[config.mk]
export PLATFORM = asap7
export DESIGN_NAME = pc_sequencer
export DESIGN_NICKNAME = d
export VERILOG_FILES = /design/src/rtl/pc_sequencer.sv
export SDC_FILE = /design/constraint.sdc
export NUM_CORES = 1
export LEC_CHECK = 0
export ABC_CLOCK_PERIOD_IN_PS = 350
export BUFFER_PORTS_ARGS = -buffer_cell BUFx2_ASAP7_75t_R
export CAP_MARGIN = 20
export CORE_MARGIN = 1
export CORE_UTILIZATION = 23
export CORNER = TC
export DETAILED_ROUTE_END_ITERATION = 12
export GPL_ROUTABILITY_DRIVEN = 0
export PLACE_DENSITY = 0.45
export SLEW_MARGIN = 0
export SYNTH_ARGS = -nofsm -noshare
export SYNTH_HDL_FRONTEND = slang
export SYNTH_SLANG_ARGS = --single-unit
[constraint.sdc]
# times in ps, capacitances in fF
create_clock -name Clk -period 350 [get_ports Clk]
set_input_delay 17.5 -clock Clk [delete_from_list [all_inputs] [get_ports Clk]]
set_output_delay 17.5 -clock Clk [all_outputs]
set_load 5 [all_outputs]
[src/rtl/pc_sequencer.sv]
// Next-PC selection and pipeline-flush control with a stall-buffered redirect and a
// one-cycle exception entry state.
module pc_sequencer #(
   parameter logic [31:0] RESET_VECTOR = 32'h00000000,
   parameter logic [31:0] EXC_VECTOR   = 32'h80000180
) (
   input  logic        Clk,
   input  logic        Reset,
   input  logic [31:0] PCIn,
   input  logic        Stall,
   input  logic        BranchTaken,
   input  logic [31:0] BranchTarget,
   input  logic        Jump,
   input  logic [31:0] JumpTarget,
   input  logic        ExcReq,
   output logic [31:0] Address,
   output logic        FlushIFID,
   output logic        FlushIDEX,
   output logic [31:0] EPC,
   output logic        RedirectPending
);

   typedef enum logic [1:0] {StBoot, StRun, StStalled, StExc} state_e;

   state_e      state_q, state_d;
   logic        pend_q, pend_d;
   logic [31:0] tgt_q, tgt_d;
   logic [31:0] epc_q, epc_d;
   logic [31:0] addr;
   logic        flush_ifid, flush_idex;
   logic [31:0] pc_inc;

   assign pc_inc = PCIn + 32'd4;

   always_ff @(posedge Clk or negedge Reset) begin
      if (!Reset) begin
         state_q <= StBoot;
         pend_q  <= 1'b0;
         tgt_q   <= 32'h0;
         epc_q   <= 32'h0;
      end else begin
         state_q <= state_d;
         pend_q  <= pend_d;
         tgt_q   <= tgt_d;
         epc_q   <= epc_d;
      end
   end

   always_comb begin
      state_d    = state_q;
      pend_d     = pend_q;
      tgt_d      = tgt_q;
      epc_d      = epc_q;
      addr       = pc_inc;
      flush_ifid = 1'b0;
      flush_idex = 1'b0;
      unique case (state_q)
         StBoot: begin
            addr       = RESET_VECTOR;
            flush_ifid = 1'b1;
            flush_idex = 1'b1;
            state_d    = StRun;
         end
         StExc: begin
            if (ExcReq) begin
               addr       = EXC_VECTOR;
               flush_ifid = 1'b1;
               flush_idex = 1'b1;
               epc_d      = PCIn;
               pend_d     = 1'b0;
               state_d    = StExc;
            end else begin
               addr       = pc_inc;
               flush_ifid = 1'b1;
               flush_idex = 1'b1;
               state_d    = StRun;
            end
         end
         default: begin
            // StRun and StStalled share one priority chain; only the buffered
            // redirect release is specific to StStalled.
            if (ExcReq) begin
               addr       = EXC_VECTOR;
               flush_ifid = 1'b1;
               flush_idex = 1'b1;
               epc_d      = PCIn;
               pend_d     = 1'b0;
               state_d    = StExc;
            end else if (state_q == StStalled && !Stall && pend_q) begin
               addr       = tgt_q;
               flush_ifid = 1'b1;
               pend_d     = 1'b0;
               state_d    = StRun;
            end else if (Stall) begin
               addr    = PCIn;
               state_d = StStalled;
               if (!pend_q && (BranchTaken || Jump)) begin
                  tgt_d  = BranchTaken ? BranchTarget : JumpTarget;
                  pend_d = 1'b1;
               end
            end else if (BranchTaken) begin
               addr       = BranchTarget;
               flush_ifid = 1'b1;
               state_d    = StRun;
            end else if (Jump) begin
               addr       = JumpTarget;
               flush_ifid = 1'b1;
               state_d    = StRun;
            end else begin
               addr    = pc_inc;
               state_d = StRun;
            end
         end
      endcase
   end

   // Reset overrides combinationally so the PC register loads the vector while held.
   always_comb begin
      if (!Reset) begin
         Address   = {RESET_VECTOR[31:2], 2'b00};
         FlushIFID = 1'b1;
         FlushIDEX = 1'b1;
      end else begin
         Address   = {addr[31:2], 2'b00};
         FlushIFID = flush_ifid;
         FlushIDEX = flush_idex;
      end
   end

   assign EPC             = epc_q;
   assign RedirectPending = pend_q;

endmodule

[asap7_excerpts/config.mk]
# Excerpt of asap7/config.mk
# A value set with ?= is a default, which the design's own settings replace.
export DONT_USE_CELLS          = *x1p*_ASAP7* *xp*_ASAP7*
export DONT_USE_CELLS          += SDF* ICG*
export IO_PLACER_H             ?= M4
export IO_PLACER_V             ?= M5
export MIN_ROUTING_LAYER       ?= M2
export MIN_CLK_ROUTING_LAYER   ?= M4
export MAX_ROUTING_LAYER       ?= M7
[asap7_excerpts/tech.lef]
# Excerpt of asap7/lef/asap7_tech_1x_201209.lef
LAYER M2
  TYPE ROUTING ;
  DIRECTION HORIZONTAL ;
  WIDTH 0.018 ;
  PITCH 0.045 0.036 ;
END M2
LAYER M3
  TYPE ROUTING ;
  DIRECTION VERTICAL ;
  PITCH 0.036 ;
  WIDTH 0.018 ;
END M3
LAYER M4
  TYPE ROUTING ;
  DIRECTION HORIZONTAL ;
  PITCH 0.048 ;
  WIDTH 0.024 ;
END M4
LAYER M5
  TYPE ROUTING ;
  DIRECTION VERTICAL ;
  PITCH 0.048 ;
  WIDTH 0.024 ;
END M5
LAYER M6
  TYPE ROUTING ;
  DIRECTION HORIZONTAL ;
  PITCH 0.064 ;
  WIDTH 0.032 ;
END M6
LAYER M7
  TYPE ROUTING ;
  DIRECTION VERTICAL ;
  PITCH 0.064 ;
  WIDTH 0.032 ;
  TYPE ROUTING ;
  DIRECTION VERTICAL ;
END M7
# Excerpt of asap7/lef/asap7sc7p5t_28_R_1x_220121a.lef
SITE asap7sc7p5t
  CLASS CORE ;
  SIZE 0.054 BY 0.270 ;
END asap7sc7p5t
[asap7_excerpts/setRC.tcl]
# Excerpt of asap7/setRC.tcl
# kohm/um and fF/um, for estimates until the routed wires are extracted.
set_layer_rc -layer M2 -resistance 4.62311E-02 -capacitance 1.84542E-01
set_layer_rc -layer M3 -resistance 3.63251E-02 -capacitance 1.53955E-01
set_layer_rc -layer M4 -resistance 2.03083E-02 -capacitance 1.89434E-01
set_layer_rc -layer M5 -resistance 1.93005E-02 -capacitance 1.71593E-01
set_layer_rc -layer M6 -resistance 1.18619E-02 -capacitance 1.76146E-01
set_layer_rc -layer M7 -resistance 1.25311E-02 -capacitance 1.47030E-01
set_wire_rc -signal -resistance 3.23151E-02 -capacitance 1.73323E-01
set_wire_rc -clock -resistance 5.13971E-02 -capacitance 1.44549E-01
[asap7_excerpts/cells.lib]
/* An excerpt, not the whole library; the values are those that the flow read. It holds, for a
   selection of cell families, the type with the most instances after synthesis of run 1. Some cells
   of the worst setup path after synthesis of run 1 are included. Delay tables are given for some
   arcs of that path. Further tables are examples, with their first few index points only. All files
   have the units and conditions of the first. Everything else is left out. */
/* asap7/lib/NLDM/asap7sc7p5t_AO_RVT_TT_nldm_211120.lib.gz */
library (asap7sc7p5t_AO_RVT_TT_nldm_211120) {
  delay_model : table_lookup;
  capacitive_load_unit (1,ff);
  leakage_power_unit : "1pW";
  time_unit : "1ps";
  voltage_unit : "1V";
  nom_temperature : 25;
  nom_voltage : 0.7;
  operating_conditions (PVT_0P7V_25C) {
    process : 1;
    temperature : 25;
    voltage : 0.7;
  }
  power_lut_template (power_template_7x7_x1) {
    variable_1 : input_transition_time;
    variable_2 : total_output_net_capacitance;
  }
  cell (AO21x1_ASAP7_75t_R) {
    area : 0.08748;
    leakage_power () {
      value : 121.333;
    }
    pin (Y) {
      direction : output;
      function : "(A1 * A2) + (B)";
      internal_power () {
        related_pin : "B";
        when : "(!A1 * !A2)";
        rise_power (power_template_7x7_x1) {
          index_1 ("5, 10, 20");
          index_2 ("0.72, 1.44");
          values ( \
            "0.101072, 0.105126", \
            "0.096912, 0.100737", \
            "0.092836, 0.0960597" \
          );
        }
      }
    }
    pin (A1) {
      direction : input;
      capacitance : 0.556025;
    }
    pin (A2) {
      direction : input;
      capacitance : 0.57002;
    }
    pin (B) {
      direction : input;
      capacitance : 0.570737;
    }
  }
}
/* asap7/lib/NLDM/asap7sc7p5t_INVBUF_RVT_TT_nldm_220122.lib.gz */
library (asap7sc7p5t_INVBUF_RVT_TT_nldm_211120) {
  lu_table_template (delay_template_7x7_x1) {
    variable_1 : input_net_transition;
    variable_2 : total_output_net_capacitance;
  }
  cell (BUFx2_ASAP7_75t_R) {
    area : 0.0729;
    leakage_power () {
      value : 136.426;
    }
    pin (Y) {
      direction : output;
      function : "A";
    }
    pin (A) {
      direction : input;
      capacitance : 0.534279;
    }
  }
  cell (INVx1_ASAP7_75t_R) {
    area : 0.04374;
    leakage_power () {
      value : 51.1588;
    }
    pin (Y) {
      direction : output;
      function : "!A";
      timing () {
        related_pin : "A";
        timing_sense : negative_unate;
        timing_type : combinational;
        cell_rise (delay_template_7x7_x1) {
          index_1 ("5, 10, 20, 40, 80, 160, 320");
          index_2 ("0.72, 1.44, 2.88, 5.76, 11.52, 23.04, 46.08");
          values ( \
            "6.90715, 9.84125, 15.5755, 26.9756, 49.6911, 95.0852, 185.841", \
            "8.69936, 11.6159, 17.3129, 28.738, 51.4415, 96.774, 187.526", \
            "11.5932, 15.2686, 21.1646, 32.4575, 55.0418, 100.506, 191.151", \
            "15.6899, 20.6986, 28.2361, 39.9619, 62.513, 107.798, 198.791", \
            "21.0838, 28.1233, 38.7407, 54.3196, 77.9532, 123.03, 213.516", \
            "28.5652, 38.3047, 53.061, 74.7708, 106.1, 154.007, 243.749", \
            "38.8422, 52.0426, 72.259, 102.852, 146.785, 210.057, 305.864" \
          );
        }
      }
    }
    pin (A) {
      direction : input;
      capacitance : 0.619928;
    }
  }
}
/* asap7/lib/NLDM/asap7sc7p5t_SEQ_RVT_TT_nldm_220123.lib */
library (asap7sc7p5t_SEQ_RVT_TT_nldm_220123) {
  lu_table_template (delay_template_7x7) {
    variable_1 : input_net_transition;
    variable_2 : total_output_net_capacitance;
  }
  power_lut_template (passive_power_template_7x1) {
    variable_1 : input_transition_time;
  }
  cell (DFFASRHQNx1_ASAP7_75t_R) {
    area : 0.37908;
    leakage_power () {
      value : 288.555;
    }
    pin (QN) {
      direction : output;
      function : "IQN";
      timing () {
        related_pin : "CLK";
        timing_sense : non_unate;
        timing_type : rising_edge;
        cell_fall (delay_template_7x7) {
          index_1 ("5, 10, 20, 40, 80, 160, 320");
          index_2 ("0.72, 1.44, 2.88, 5.76, 11.52, 23.04, 46.08");
          values ( \
            "52.3163, 58.133, 67.2161, 80.6453, 102.26, 141.037, 216.121", \
            "54.0278, 59.8579, 68.9454, 82.3745, 103.994, 142.767, 217.848", \
            "57.3852, 63.2169, 72.3062, 85.7377, 107.359, 146.133, 221.215", \
            "63.0432, 68.8819, 77.9739, 91.4094, 113.046, 151.79, 226.828", \
            "71.2421, 77.1001, 86.1947, 99.6339, 121.274, 160.028, 235.072", \
            "82.509, 88.3227, 97.4044, 110.844, 132.466, 171.227, 246.26", \
            "97.6352, 103.419, 112.47, 125.896, 147.549, 186.348, 261.403" \
          );
        }
      }
    }
    pin (CLK) {
      direction : input;
      capacitance : 0.462899;
      internal_power () {
        when : "(!D * !RESETN * !SETN * !QN)";
        rise_power (passive_power_template_7x1) {
          index_1 ("5, 10");
          values ( \
            "0.267014, 0.264108" \
          );
        }
      }
    }
    pin (D) {
      direction : input;
      capacitance : 0.561679;
    }
    pin (RESETN) {
      direction : input;
      capacitance : 0.73979;
    }
    pin (SETN) {
      direction : input;
      capacitance : 1.07945;
    }
    ff (IQN,IQNN) {
      clear : "!SETN";
      clocked_on : "CLK";
      next_state : "!D";
      preset : "!RESETN";
    }
  }
}
/* asap7/lib/NLDM/asap7sc7p5t_SIMPLE_RVT_TT_nldm_211120.lib.gz */
library (asap7sc7p5t_SIMPLE_RVT_TT_nldm_211120) {
  cell (AND3x1_ASAP7_75t_R) {
    area : 0.08748;
    leakage_power () {
      value : 100.76;
    }
    pin (Y) {
      direction : output;
      function : "(A * B * C)";
    }
    pin (A) {
      direction : input;
      capacitance : 0.589755;
    }
    pin (B) {
      direction : input;
      capacitance : 0.553015;
    }
    pin (C) {
      direction : input;
      capacitance : 0.55229;
    }
  }
}
== The excerpt's cells in the synthesized netlist of run 1 ==
Cells by type
  INVx1: number 98, total area 4.287 sq um
  AO21x1: number 68, total area 5.949 sq um
  DFFASRHQNx1: number 65, total area 24.640 sq um
  AND3x1: number 52, total area 4.549 sq um
  BUFx2: number 48, total area 3.499 sq um
  other types (40): number 353, total area 41.480 sq um
  total: number 684, total area 84.404 sq um

== Slew, load and delay along the worst setup path after synthesis of run 1 ==
No wires, ideal clock.
Launch
  path type: register -> output
  launch clock arrival: 0.0 ps
Arcs
  DFFASRHQNx1: pins CLK to QN, edge in and out rise to fall, input transition 0.0 ps, fanout 4, output load 2.33 fF, cell delay 62.0 ps
  INVx1: pins A to Y, edge in and out fall to rise, input transition 34.2 ps, fanout 3, output load 6.15 fF, cell delay 39.3 ps
  AND4x1: pins C to Y, edge in and out rise to rise, input transition 58.5 ps, fanout 1, output load 0.53 fF, cell delay 36.6 ps
  BUFx2: pins A to Y, edge in and out rise to rise, input transition 13.9 ps, fanout 7, output load 5.15 fF, cell delay 28.3 ps
  BUFx2: pins A to Y, edge in and out rise to rise, input transition 26.3 ps, fanout 10, output load 8.50 fF, cell delay 38.8 ps
  NAND2x1: pins B to Y, edge in and out rise to fall, input transition 40.9 ps, fanout 1, output load 0.41 fF, cell delay 11.3 ps
  AO32x1: pins A2 to Y, edge in and out fall to fall, input transition 12.9 ps, fanout 1, output load 0.39 fF, cell delay 28.4 ps
  OA211x2: pins B to Y, edge in and out fall to fall, input transition 9.8 ps, fanout 1, output load 5.00 fF, cell delay 45.5 ps
End of the path
  arrival time: 290.2 ps
  data required time: 332.5 ps
  path slack: 42.3 ps

==> impl_metrics.tcl, run 1 <==
set metrics [dict create \
    status "finished, violations left" \
    failed_checks "setup timing" \
    top_usage_layer "M2" \
    crit_path_max_fanout 5 \
    m2_usage_pct 20.98 \
    finalWorstSetupSlack_ps -16.34 \
    slew_headroom_pct 67.62 \
    crit_slowest_cell "DFFASRHQNx1" \
    start_util_pct 23.36 \
    synth_warnings 1 \
    ir_drop_mv 1.522 \
    post-route-util_pct 32.39 \
    placed_cells 1042 \
    m2_length_microns 1381 \
    numClockSinks 65 \
    clk_pin_slew_ps 26 \
    htree_levels 3 \
    core_area_sq_um 361.3 \
    wl_m4_microns 312 \
    critPathBufInv 1 \
    dr.pass1.iters 4 \
    port_buffers 162 \
    synth_comb_area_leader "compound AO/OA/AOI/OAI gates" \
    syn-cell-area_sq_um 84.40 \
    worstSetupPathType "reg2out" \
    worst_pin_slew_ps 103.6 \
    slew_violations 0 \
    worst_setup_path_start_kind "register" \
    synth_xor_area_share_pct 4.232 \
    fp-row-count 70 \
    cp.required_ps 333 \
    cp_top_family "compound AO/OA/AOI/OAI gates" \
    groute.usage.overall_pct 8.450 \
    synth_seq_area_share_pct 29.19 \
    fp.dieW_microns 21.16 \
    drtAntennaViolNets 0 \
    crit_chain "OR4x2 -> OA21x2 -> OA211x2 -> AO21x1 -> AO32x1 -> BUFx3" \
    vias_per_cell 7.116 \
    postLayoutCellArea_sq_um 117.0 \
    period_share_pct 104.7 \
    first_global_vias 7503 \
    synthAdderAreaFrac_pct 0 \
    post_drt_wl_per_cell_microns 2.724 \
    power_density_mw_per_mm2 7018 \
    hpwl_microns 2410 \
    clock_latency_ps 65 \
    hold_viol 0 \
    syn_to_final_growth_pct 38.62 \
    overflow 0 \
    dieHeight_microns 21.16 \
    rsz0062_at_grt "yes" \
    grt_pass1_wl_microns 4574 \
    synth-simple-area-share_pct 20.73 \
    maxCapViolations 0 \
    gr-usage-m4_pct 2.978 \
    dr_wl_m3_microns 1415 \
    grt_max_degree 42 \
    worstPathArrival_ps 349 \
    syn_area_per_cell_sq_um 0.1234 \
    fin_cells 1177 \
    dieArea_sq_um 447.6 \
    insertedDiodeCount 0 \
    static-leakage-power_nw 99.10 \
    nets 1134 \
    root_buffer "BUFx4" \
    cts_tree "built" \
    final_cell_mix "220 x BUFx2, 95 x INVx1, 71 x BUFx3" \
    synth_compound_area_share_pct 34.95 \
    end_kind "output port" \
    reg2reg_slack_ps 10 \
    finalCriticalPeriod_ps 366.3 \
    yosysUniqueCellTypes 45 \
    clockBufferDepth 2 \
    synth_seq_cells 65 \
    numCtsBuffers 9 \
    hold_class "in2reg" \
    wl_microns 3206 \
    drc_errors 0 \
    syn_inst 684 \
    max_stage_delay_ps 80 \
    clock-skew-final_ps 3.714 \
    m3_usage_pct 15.44 \
    ys_async_sr_fraction_pct 100.0 \
    num_vias 8376 \
    drive_above_1_share_pct 50.72 \
    max_freq_mhz 2730 \
    synthFlopType "DFFASRHQNx1" \
    report.final.setup_viol 26 \
    first_iter_violations 242 \
    final_common_cell "BUFx2" \
    placed_cell_area_sq_um 103.0 \
    pin_count 169 \
]
-- path summary, 6_finish.rpt --
path	start	to	cells past startpoint
setup / recovery	state_q[1]	Address[31]	6
hold / removal	PCIn[16]	EPC[16]	4
setup reg to reg	state_q[0]	tgt_q[28]	9
hold reg to reg	tgt_q[10]	tgt_q[10]	1
max in group asynchronous	Reset	EPC[5]	5
min in group asynchronous	Reset	EPC[0]	4
-- tightest hold or removal path: stages --
cell    delay [ps]
BUFx2           16
BUFx3           20
AND3x1          16
AO21x1          17
-- per-layer routing --
| layer | up-vias | part of all wire (%) |
|---|---|---|
| M3 | 550 | 44 |
| M4 | 97 | 9.7 |
| M6 | 0 | 0 |
| M2 | 4662 | 43 |
| M7 | - | 0 |
| M5 | 0 | 3.0 |
| M1 | 3067 | - |
-- per-stage QoR --
step / power (mW) / hold WS (ps) / setup WS (ps) / TNS, ps
after floorplan: 0.5250 / -3.663 / 42.30 / 0
after global placement: 0.6156 / 22.73 / 10.25 / 0
after detailed placement: 0.6170 / 21.72 / 11.65 / 0
after CTS: 0.8210 / 0.07130 / -18.92 / -321.4
after global routing: 0.8515 / 0.2349 / -27.55 / -565.1
final: 0.8212 / 3.569 / -16.34 / -233.3
-- cell families after synthesis --
| group | Yosys count |
|---|---|
| AO/OA/AOI/OAI | 256 |
| AND/OR/NAND/NOR | 182 |
| buffers and inverters | 157 |
| flip-flops | 65 |
| XOR/XNOR | 22 |
| other | 2 |
-- flip-flops by register name (all words and copies together) (netlist names) --
register,flops
EPC,32
RedirectPending,1
tgt_q,30
state_q,2
-- final cells by class --
class                      count  area [sq um]
fill                        1885         244.3
clock inverter                 5        0.4520
tap                          140         4.082
clock buffer                  11         1.298
multi-input combinational    461         51.34
inverter                      98         4.330
timing repair buffer         330         27.94
sequential                    65         24.64
tie                           67         2.931
-- cell usage after synthesis (6+ instances only) --
master,n,area share [%]
XOR2x2,7,1.3
AND3x1,52,5.4
AND4x1,11,1.3
AO21x1,68,7.0
OA211x2,43,5.9
AO221x1,14,2.4
NOR2x1,12,1.2
XNOR2x2,12,2.3
AOI21x1,39,5.4
DFFASRHQNx1,65,29
OR3x1,8,0.83
AO222x2,11,2.3
NAND3x1,6,1.1
AND2x2,21,2.2
BUFx2,48,4.1
AND5x1,8,1.1
NAND2x1,45,4.7
INVx1,98,5.1
AO32x1,8,1.1
OA21x2,46,5.6
-- power by group --
part	switching [mW]	internal, mW
Combinational	0.182	0.163
Clock	0.0959	0.0751
Sequential	0.0396	0.266
-- what timing repair did --
item                       4_1_cts  5_1_grt
setup endpoints to repair       31       32
cloned                           1        0
hold buffers                    87        3
hold endpoints to repair        84        6
setup buffers                   25        4
resized for setup               87       20
pin swaps                       18       15
Note: power is estimated with default switching activity, not from simulation.
==> run 2, diff against run 1 <==
Settings changed: REMOVE_ABC_BUFFERS set to 1.
==> run 2 against run 1 <==
The flow still finishes with violations (setup timing). Sequential share of layout area down 0.071 points. Routed wire length up 0.69%. Setup slack about the same. Worst hold slack worse by 0.56 ps. First-iteration DRC count down 35%. Clock skew up 1.3 ps. Critical endpoint is now Address[28]. Largest cell class unchanged. Highest routed layer unchanged.
==> impl_metrics.tcl, run 2 (synthesized netlist as in run 1, its figures left out) <==
set metrics [dict create \
    critPathBufInv 3 \
    slew_headroom_pct 55.35 \
    post_drt_wl_per_cell_microns 2.743 \
    report.final.setup_viol 28 \
    slew_violations 0 \
    ir_drop_mv 1.647 \
    overflow 0 \
    crit_chain "INVx1 -> AND4x2 -> BUFx6f -> NAND2x1 -> AO32x1 -> OA211x2 -> BUFx6f" \
    drc_errors 0 \
    wl_microns 3228 \
    syn_to_final_growth_pct 39.09 \
    grt_max_degree 65 \
    crit_cells 7 \
    cp_top_family "flip-flops" \
    endpoint "Address[28]" \
    post-route-util_pct 32.49 \
    first_iter_violations 157 \
    top_layer "M5" \
    status "finished, violations left" \
    final_cell_mix "221 x BUFx2, 95 x INVx1, 68 x AO21x1" \
    wl_m4_microns 296 \
    static-leakage-power_nw 99.50 \
    reg2reg_slack_ps 16 \
    clk_pin_slew_ps 27 \
    clockBufferDepth 2 \
    placed_cell_area_sq_um 103.2 \
    groute.usage.overall_pct 8.513 \
    hpwl_microns 2358 \
    insertedDiodeCount 0 \
    port_buffers 162 \
    crit_slowest_cell "DFFASRHQNx1" \
    power_density_mw_per_mm2 6946 \
    start_util_pct 23.36 \
    first_global_vias 7793 \
    path_common_cell "BUFx6f" \
    critPathLaunch "state_q[1]" \
    root_buffer "BUFx4" \
    finalWorstSetupSlack_ps -16.36 \
    timing.rr.start "state_q[1]" \
    r2r.worst_path.cells 8 \
    worst_pin_slew_ps 142.9 \
    m2_length_microns 1351 \
    core_area_sq_um 361.3 \
    htree_levels 3 \
    grt_pass1_wl_microns 4636 \
    cts_tree "built" \
    rsz0062_at_grt "yes" \
    cp.required_ps 333 \
    numClockSinks 65 \
    drtAntennaViolNets 0 \
    vias_per_cell 7.231 \
    nets 1134 \
    hold_viol 0 \
    finalCriticalPeriod_ps 366.4 \
    num_vias 8511 \
    hold_class "in2async" \
    fin_total_pwr_mw 0.8155 \
    worstSetupPathType "reg2out" \
    numCtsBuffers 9 \
    dr.pass1.iters 5 \
    final_common_cell "BUFx2" \
    max_stage_delay_ps 77 \
    dieArea_sq_um 447.6 \
    worstPathArrival_ps 349 \
    worst_setup_path_start_kind "register" \
    fp-row-count 70 \
    period_share_pct 104.7 \
    dieHeight_microns 21.16 \
    dr_wl_m3_microns 1451 \
    end_kind "output port" \
    postLayoutCellArea_sq_um 117.4 \
    rr_endpoint "tgt_q[29]" \
    failed_checks "setup timing" \
    largest_reg_flops 32 \
    drive_above_1_share_pct 50.82 \
    max_freq_mhz 2730 \
    crit_path_max_fanout 5 \
    pin_count 169 \
    clock_latency_ps 67 \
    maxCapViolations 0 \
    clock-skew-final_ps 4.981 \
    fp.dieW_microns 21.16 \
]
==> run 2: worst min-delay path by stage <==
stage                        from        to  slack (ps)  cells past startpoint
floorplan                   Reset    EPC[0]          -4                      0
global placement            Reset  tgt_q[2]          51                      2
detailed placement          Reset  tgt_q[2]          51                      2
CTS                 JumpTarget[9]  tgt_q[9]         0.2                      5
global route             PCIn[17]   EPC[17]         0.2                      4
finish                      Reset  tgt_q[2]           3                      4
==> run 2: stage by stage <==
| step | hold slack, ps | instances | setup slack [ps] | TNS (ps) |
|---|---|---|---|---|
| global placement | 51.19 | 1040 | 13.20 | 0 |
| finish | 3.006 | 1177 | -16.36 | -263.7 |
| CTS | 0.1905 | 1163 | -20.74 | -338.9 |
| floorplan | -3.663 | 690 | -37.90 | -523.9 |
| global route | 0.1945 | 1177 | -28.02 | -647.6 |
| detailed placement | 51.00 | 1040 | 13.67 | 0 |
==> run 2: worst reg2reg max path, delay by kind of cell, from the launching register on <==
kind	cells	stage delay, ps
AO/OA/AOI/OAI	2	41
buffers and inverters	3	73
AND/OR/NAND/NOR	2	84
flip-flops	1	77
XOR/XNOR	1	51
==> run 2: power breakdown <==
group	internal, mW	switching [mW]
clock	0.0641	0.0969
combinational	0.167	0.182
sequential	0.266	0.0395
total	0.497	0.319
==> run 2: layout make-up <==
class	instances	area [sq um]
Timing Repair Buffer	331	28.43
Inverter	98	4.359
Tie cell	67	2.931
Clock buffer	10	1.094
Sequential cell	65	24.64
Fill cell	1941	243.9
Tap cell	140	4.082
Clock inverter	6	0.5103
Multi-Input combinational cell	460	51.35
==> run 2: per-layer routing <==
layer,vias to the layer above,GRT usage [%]
M1,3065,-
M2,4824,20.30
M3,522,15.95
M4,100,2.659
M5,0,2.822
M6,0,0
M7,-,0
==> run 2: repair_timing <==
item | 4_1_cts | 5_1_grt
resized for setup | 94 | 16
setup buffers | 17 | 11
endpoints found under the hold margin | 117 | 1
cloned | 0 | 2
pin swaps | 11 | 18
setup endpoints to repair | 30 | 47
hold buffers | 90 | 1
==> run 3, diff against run 2 <==
Settings changed: CORE_UTILIZATION 23 to 55, PLACE_DENSITY 0.45 to 0.85.
==> run 3 against run 2 <==
The run still ends with setup timing unresolved. Clock power is 6% higher. Routed wire length decreased by 23%. Final area decreased by 3.9%. Largest power group unchanged. Cell count shrank 6.3%. Combinational power shrank 4%. Largest cell class unchanged. Highest routed layer unchanged.
==> impl_metrics.tcl, run 3 (synthesized netlist as in run 1, its figures left out) <==
set metrics [dict create \
    status "finished, violations left" \
    failed_checks "setup timing" \
    placed_cell_area_sq_um 100.2 \
    cp.required_ps 333 \
    finalWorstSetupSlack_ps -14.03 \
    first_global_vias 7740 \
    multi_input_area_sq_um 51.44 \
    num_vias 8483 \
    clockBufferDepth 2 \
    postLayoutCellArea_sq_um 112.9 \
    core_area_sq_um 149.6 \
    insertedDiodeCount 0 \
    pin_count 169 \
    crit_chain "BUFx3 -> XOR2x2 -> AND2x4 -> AND2x4 -> OA21x2 -> OA21x2 -> OA31x2 -> BUFx6f" \
    fp-row-count 45 \
    crit_slowest_cell "DFFASRHQNx1" \
    fp.dieW_microns 14.39 \
    port_buffers 162 \
    numCtsBuffers 9 \
    wl_microns 2499 \
    final_cell_mix "224 x BUFx2, 96 x INVx1, 68 x AO21x1" \
    worst_pin_slew_ps 129.9 \
    grt_max_degree 37 \
    fin_cells 1103 \
    numClockSinks 65 \
    root_buffer "BUFx4" \
    worstHoldStart "PCIn[0]" \
    first_iter_violations 231 \
    regArea_sq_um 24.64 \
    hold_class "in2reg" \
    timing.hold.ws_ps 0.7409 \
    end_kind "output port" \
    ir_drop_mv 2.437 \
    grt_pass1_wl_microns 3838 \
    period_share_pct 104.0 \
    hold_viol 0 \
    clock-skew-final_ps 3.857 \
    finalCriticalPeriod_ps 364.0 \
    overflow 0 \
    clk_pin_slew_ps 23 \
    groute.usage.overall_pct 14.45 \
    htree_levels 3 \
    dieArea_sq_um 207.0 \
    power_density_mw_per_mm2 7188 \
    cts_tree "built" \
    syn_to_final_growth_pct 33.72 \
    worstSetupPathType "reg2out" \
    final_common_cell "BUFx2" \
    filler_cell_count 722 \
    report.final.setup_viol 39 \
    crit_path_max_fanout 6 \
    largest_reg_flops 32 \
    timing.rr.start "state_q[0]" \
    drc_errors 0 \
    start_util_pct 56.42 \
    hpwl_microns 1769 \
    slew_headroom_pct 59.40 \
    dieHeight_microns 14.39 \
    worstPathArrival_ps 347 \
    max_freq_mhz 2747 \
    worst_setup_path_start_kind "register" \
    nets 1110 \
    max_stage_delay_ps 69 \
    placed_cells 977 \
    vias_per_cell 7.691 \
    static-leakage-power_nw 92.64 \
    drive_above_1_share_pct 49.46 \
    slew_violations 0 \
    rsz0062_at_grt "yes" \
    drtAntennaViolNets 0 \
    clock_latency_ps 64 \
    dr.pass1.iters 4 \
    critPathLaunch "state_q[0]" \
    maxCapViolations 0 \
    post_drt_wl_per_cell_microns 2.266 \
]
-- run 3: changes by cell type in the layout (fill, tap and decap cells not counted), moves of 2 or more --
cell and delta:
BUFx3 -8, BUFx2 +3, INVx3 -2, BUFx6f -18, INVx5 -2
-- run 3: layer usage --
layer / track usage [%] / vias up / wire length (microns)
M7: 0 / - / 0
M6: 0 / 0 / 0
M5: 5.981 / 0 / 148
M4: 4.130 / 140 / 406
M3: 29.05 / 892 / 1211
M2: 31.50 / 4433 / 733
M1: - / 3018 / -
-- run 3: area by class of cell --
cell class,count,share of cell area (%)
inverters,98,3.850
repair buffers,306,22.21
tie cells,67,2.597
clock buffers,13,1.395
clock inverters,3,0.2196
multi-input cells,461,45.58
well taps,90,2.325
flip-flops and latches,65,21.83
-- run 3: per-stage QoR --
step | setup slack, ps | TNS [ps] | util, % | power (mW)
2_1_floorplan | -37.90 | -523.9 | - | 0.5056
3_3_place_gp | 10.13 | 0 | 67.00 | 0.6012
3_5_place_dp | 8.977 | 0 | 67.00 | 0.6052
4_1_cts | -11.03 | -107.3 | 74.70 | 0.8022
5_1_grt | -19.42 | -401.1 | 75.45 | 0.8338
6_report | -14.03 | -248.3 | 75.45 | 0.8112
-- run 3: worst paths after layout --
| kind | to | slack, ps | cells past startpoint |
|---|---|---|---|
| max | Address[21] | -14 | 8 |
| min | EPC[0] | 0.7 | 4 |
| max reg2reg | tgt_q[30] | -5 | 8 |
| min reg2reg | tgt_q[10] | 58 | 1 |
| max in group asynchronous | EPC[14] | 289 | 4 |
| min in group asynchronous | tgt_q[3] | 12 | 4 |
-- run 3: repair_timing --
item                                    CTS  global route
pin swaps                                11            15
gates resized for setup                  61            26
setup buffers                            17             3
hold buffers                             87             1
endpoints found under the setup margin   29            40
gates cloned                              1             1
hold endpoints to repair                 96             1
-- run 3: critical path, delay by kind of cell (launching register included) --
family	cells	cell delay, ps
AOI/OAI and AO/OA	3	71
xor gates and xnor gates	1	42
buffers and inverters	2	46
DFF	1	69
and+or+nand+nor	2	52
-- run 3: power breakdown --
group,internal [mW],switching (mW)
clock network,0.0859,0.0846
registers,0.266,0.0401
logic,0.157,0.177
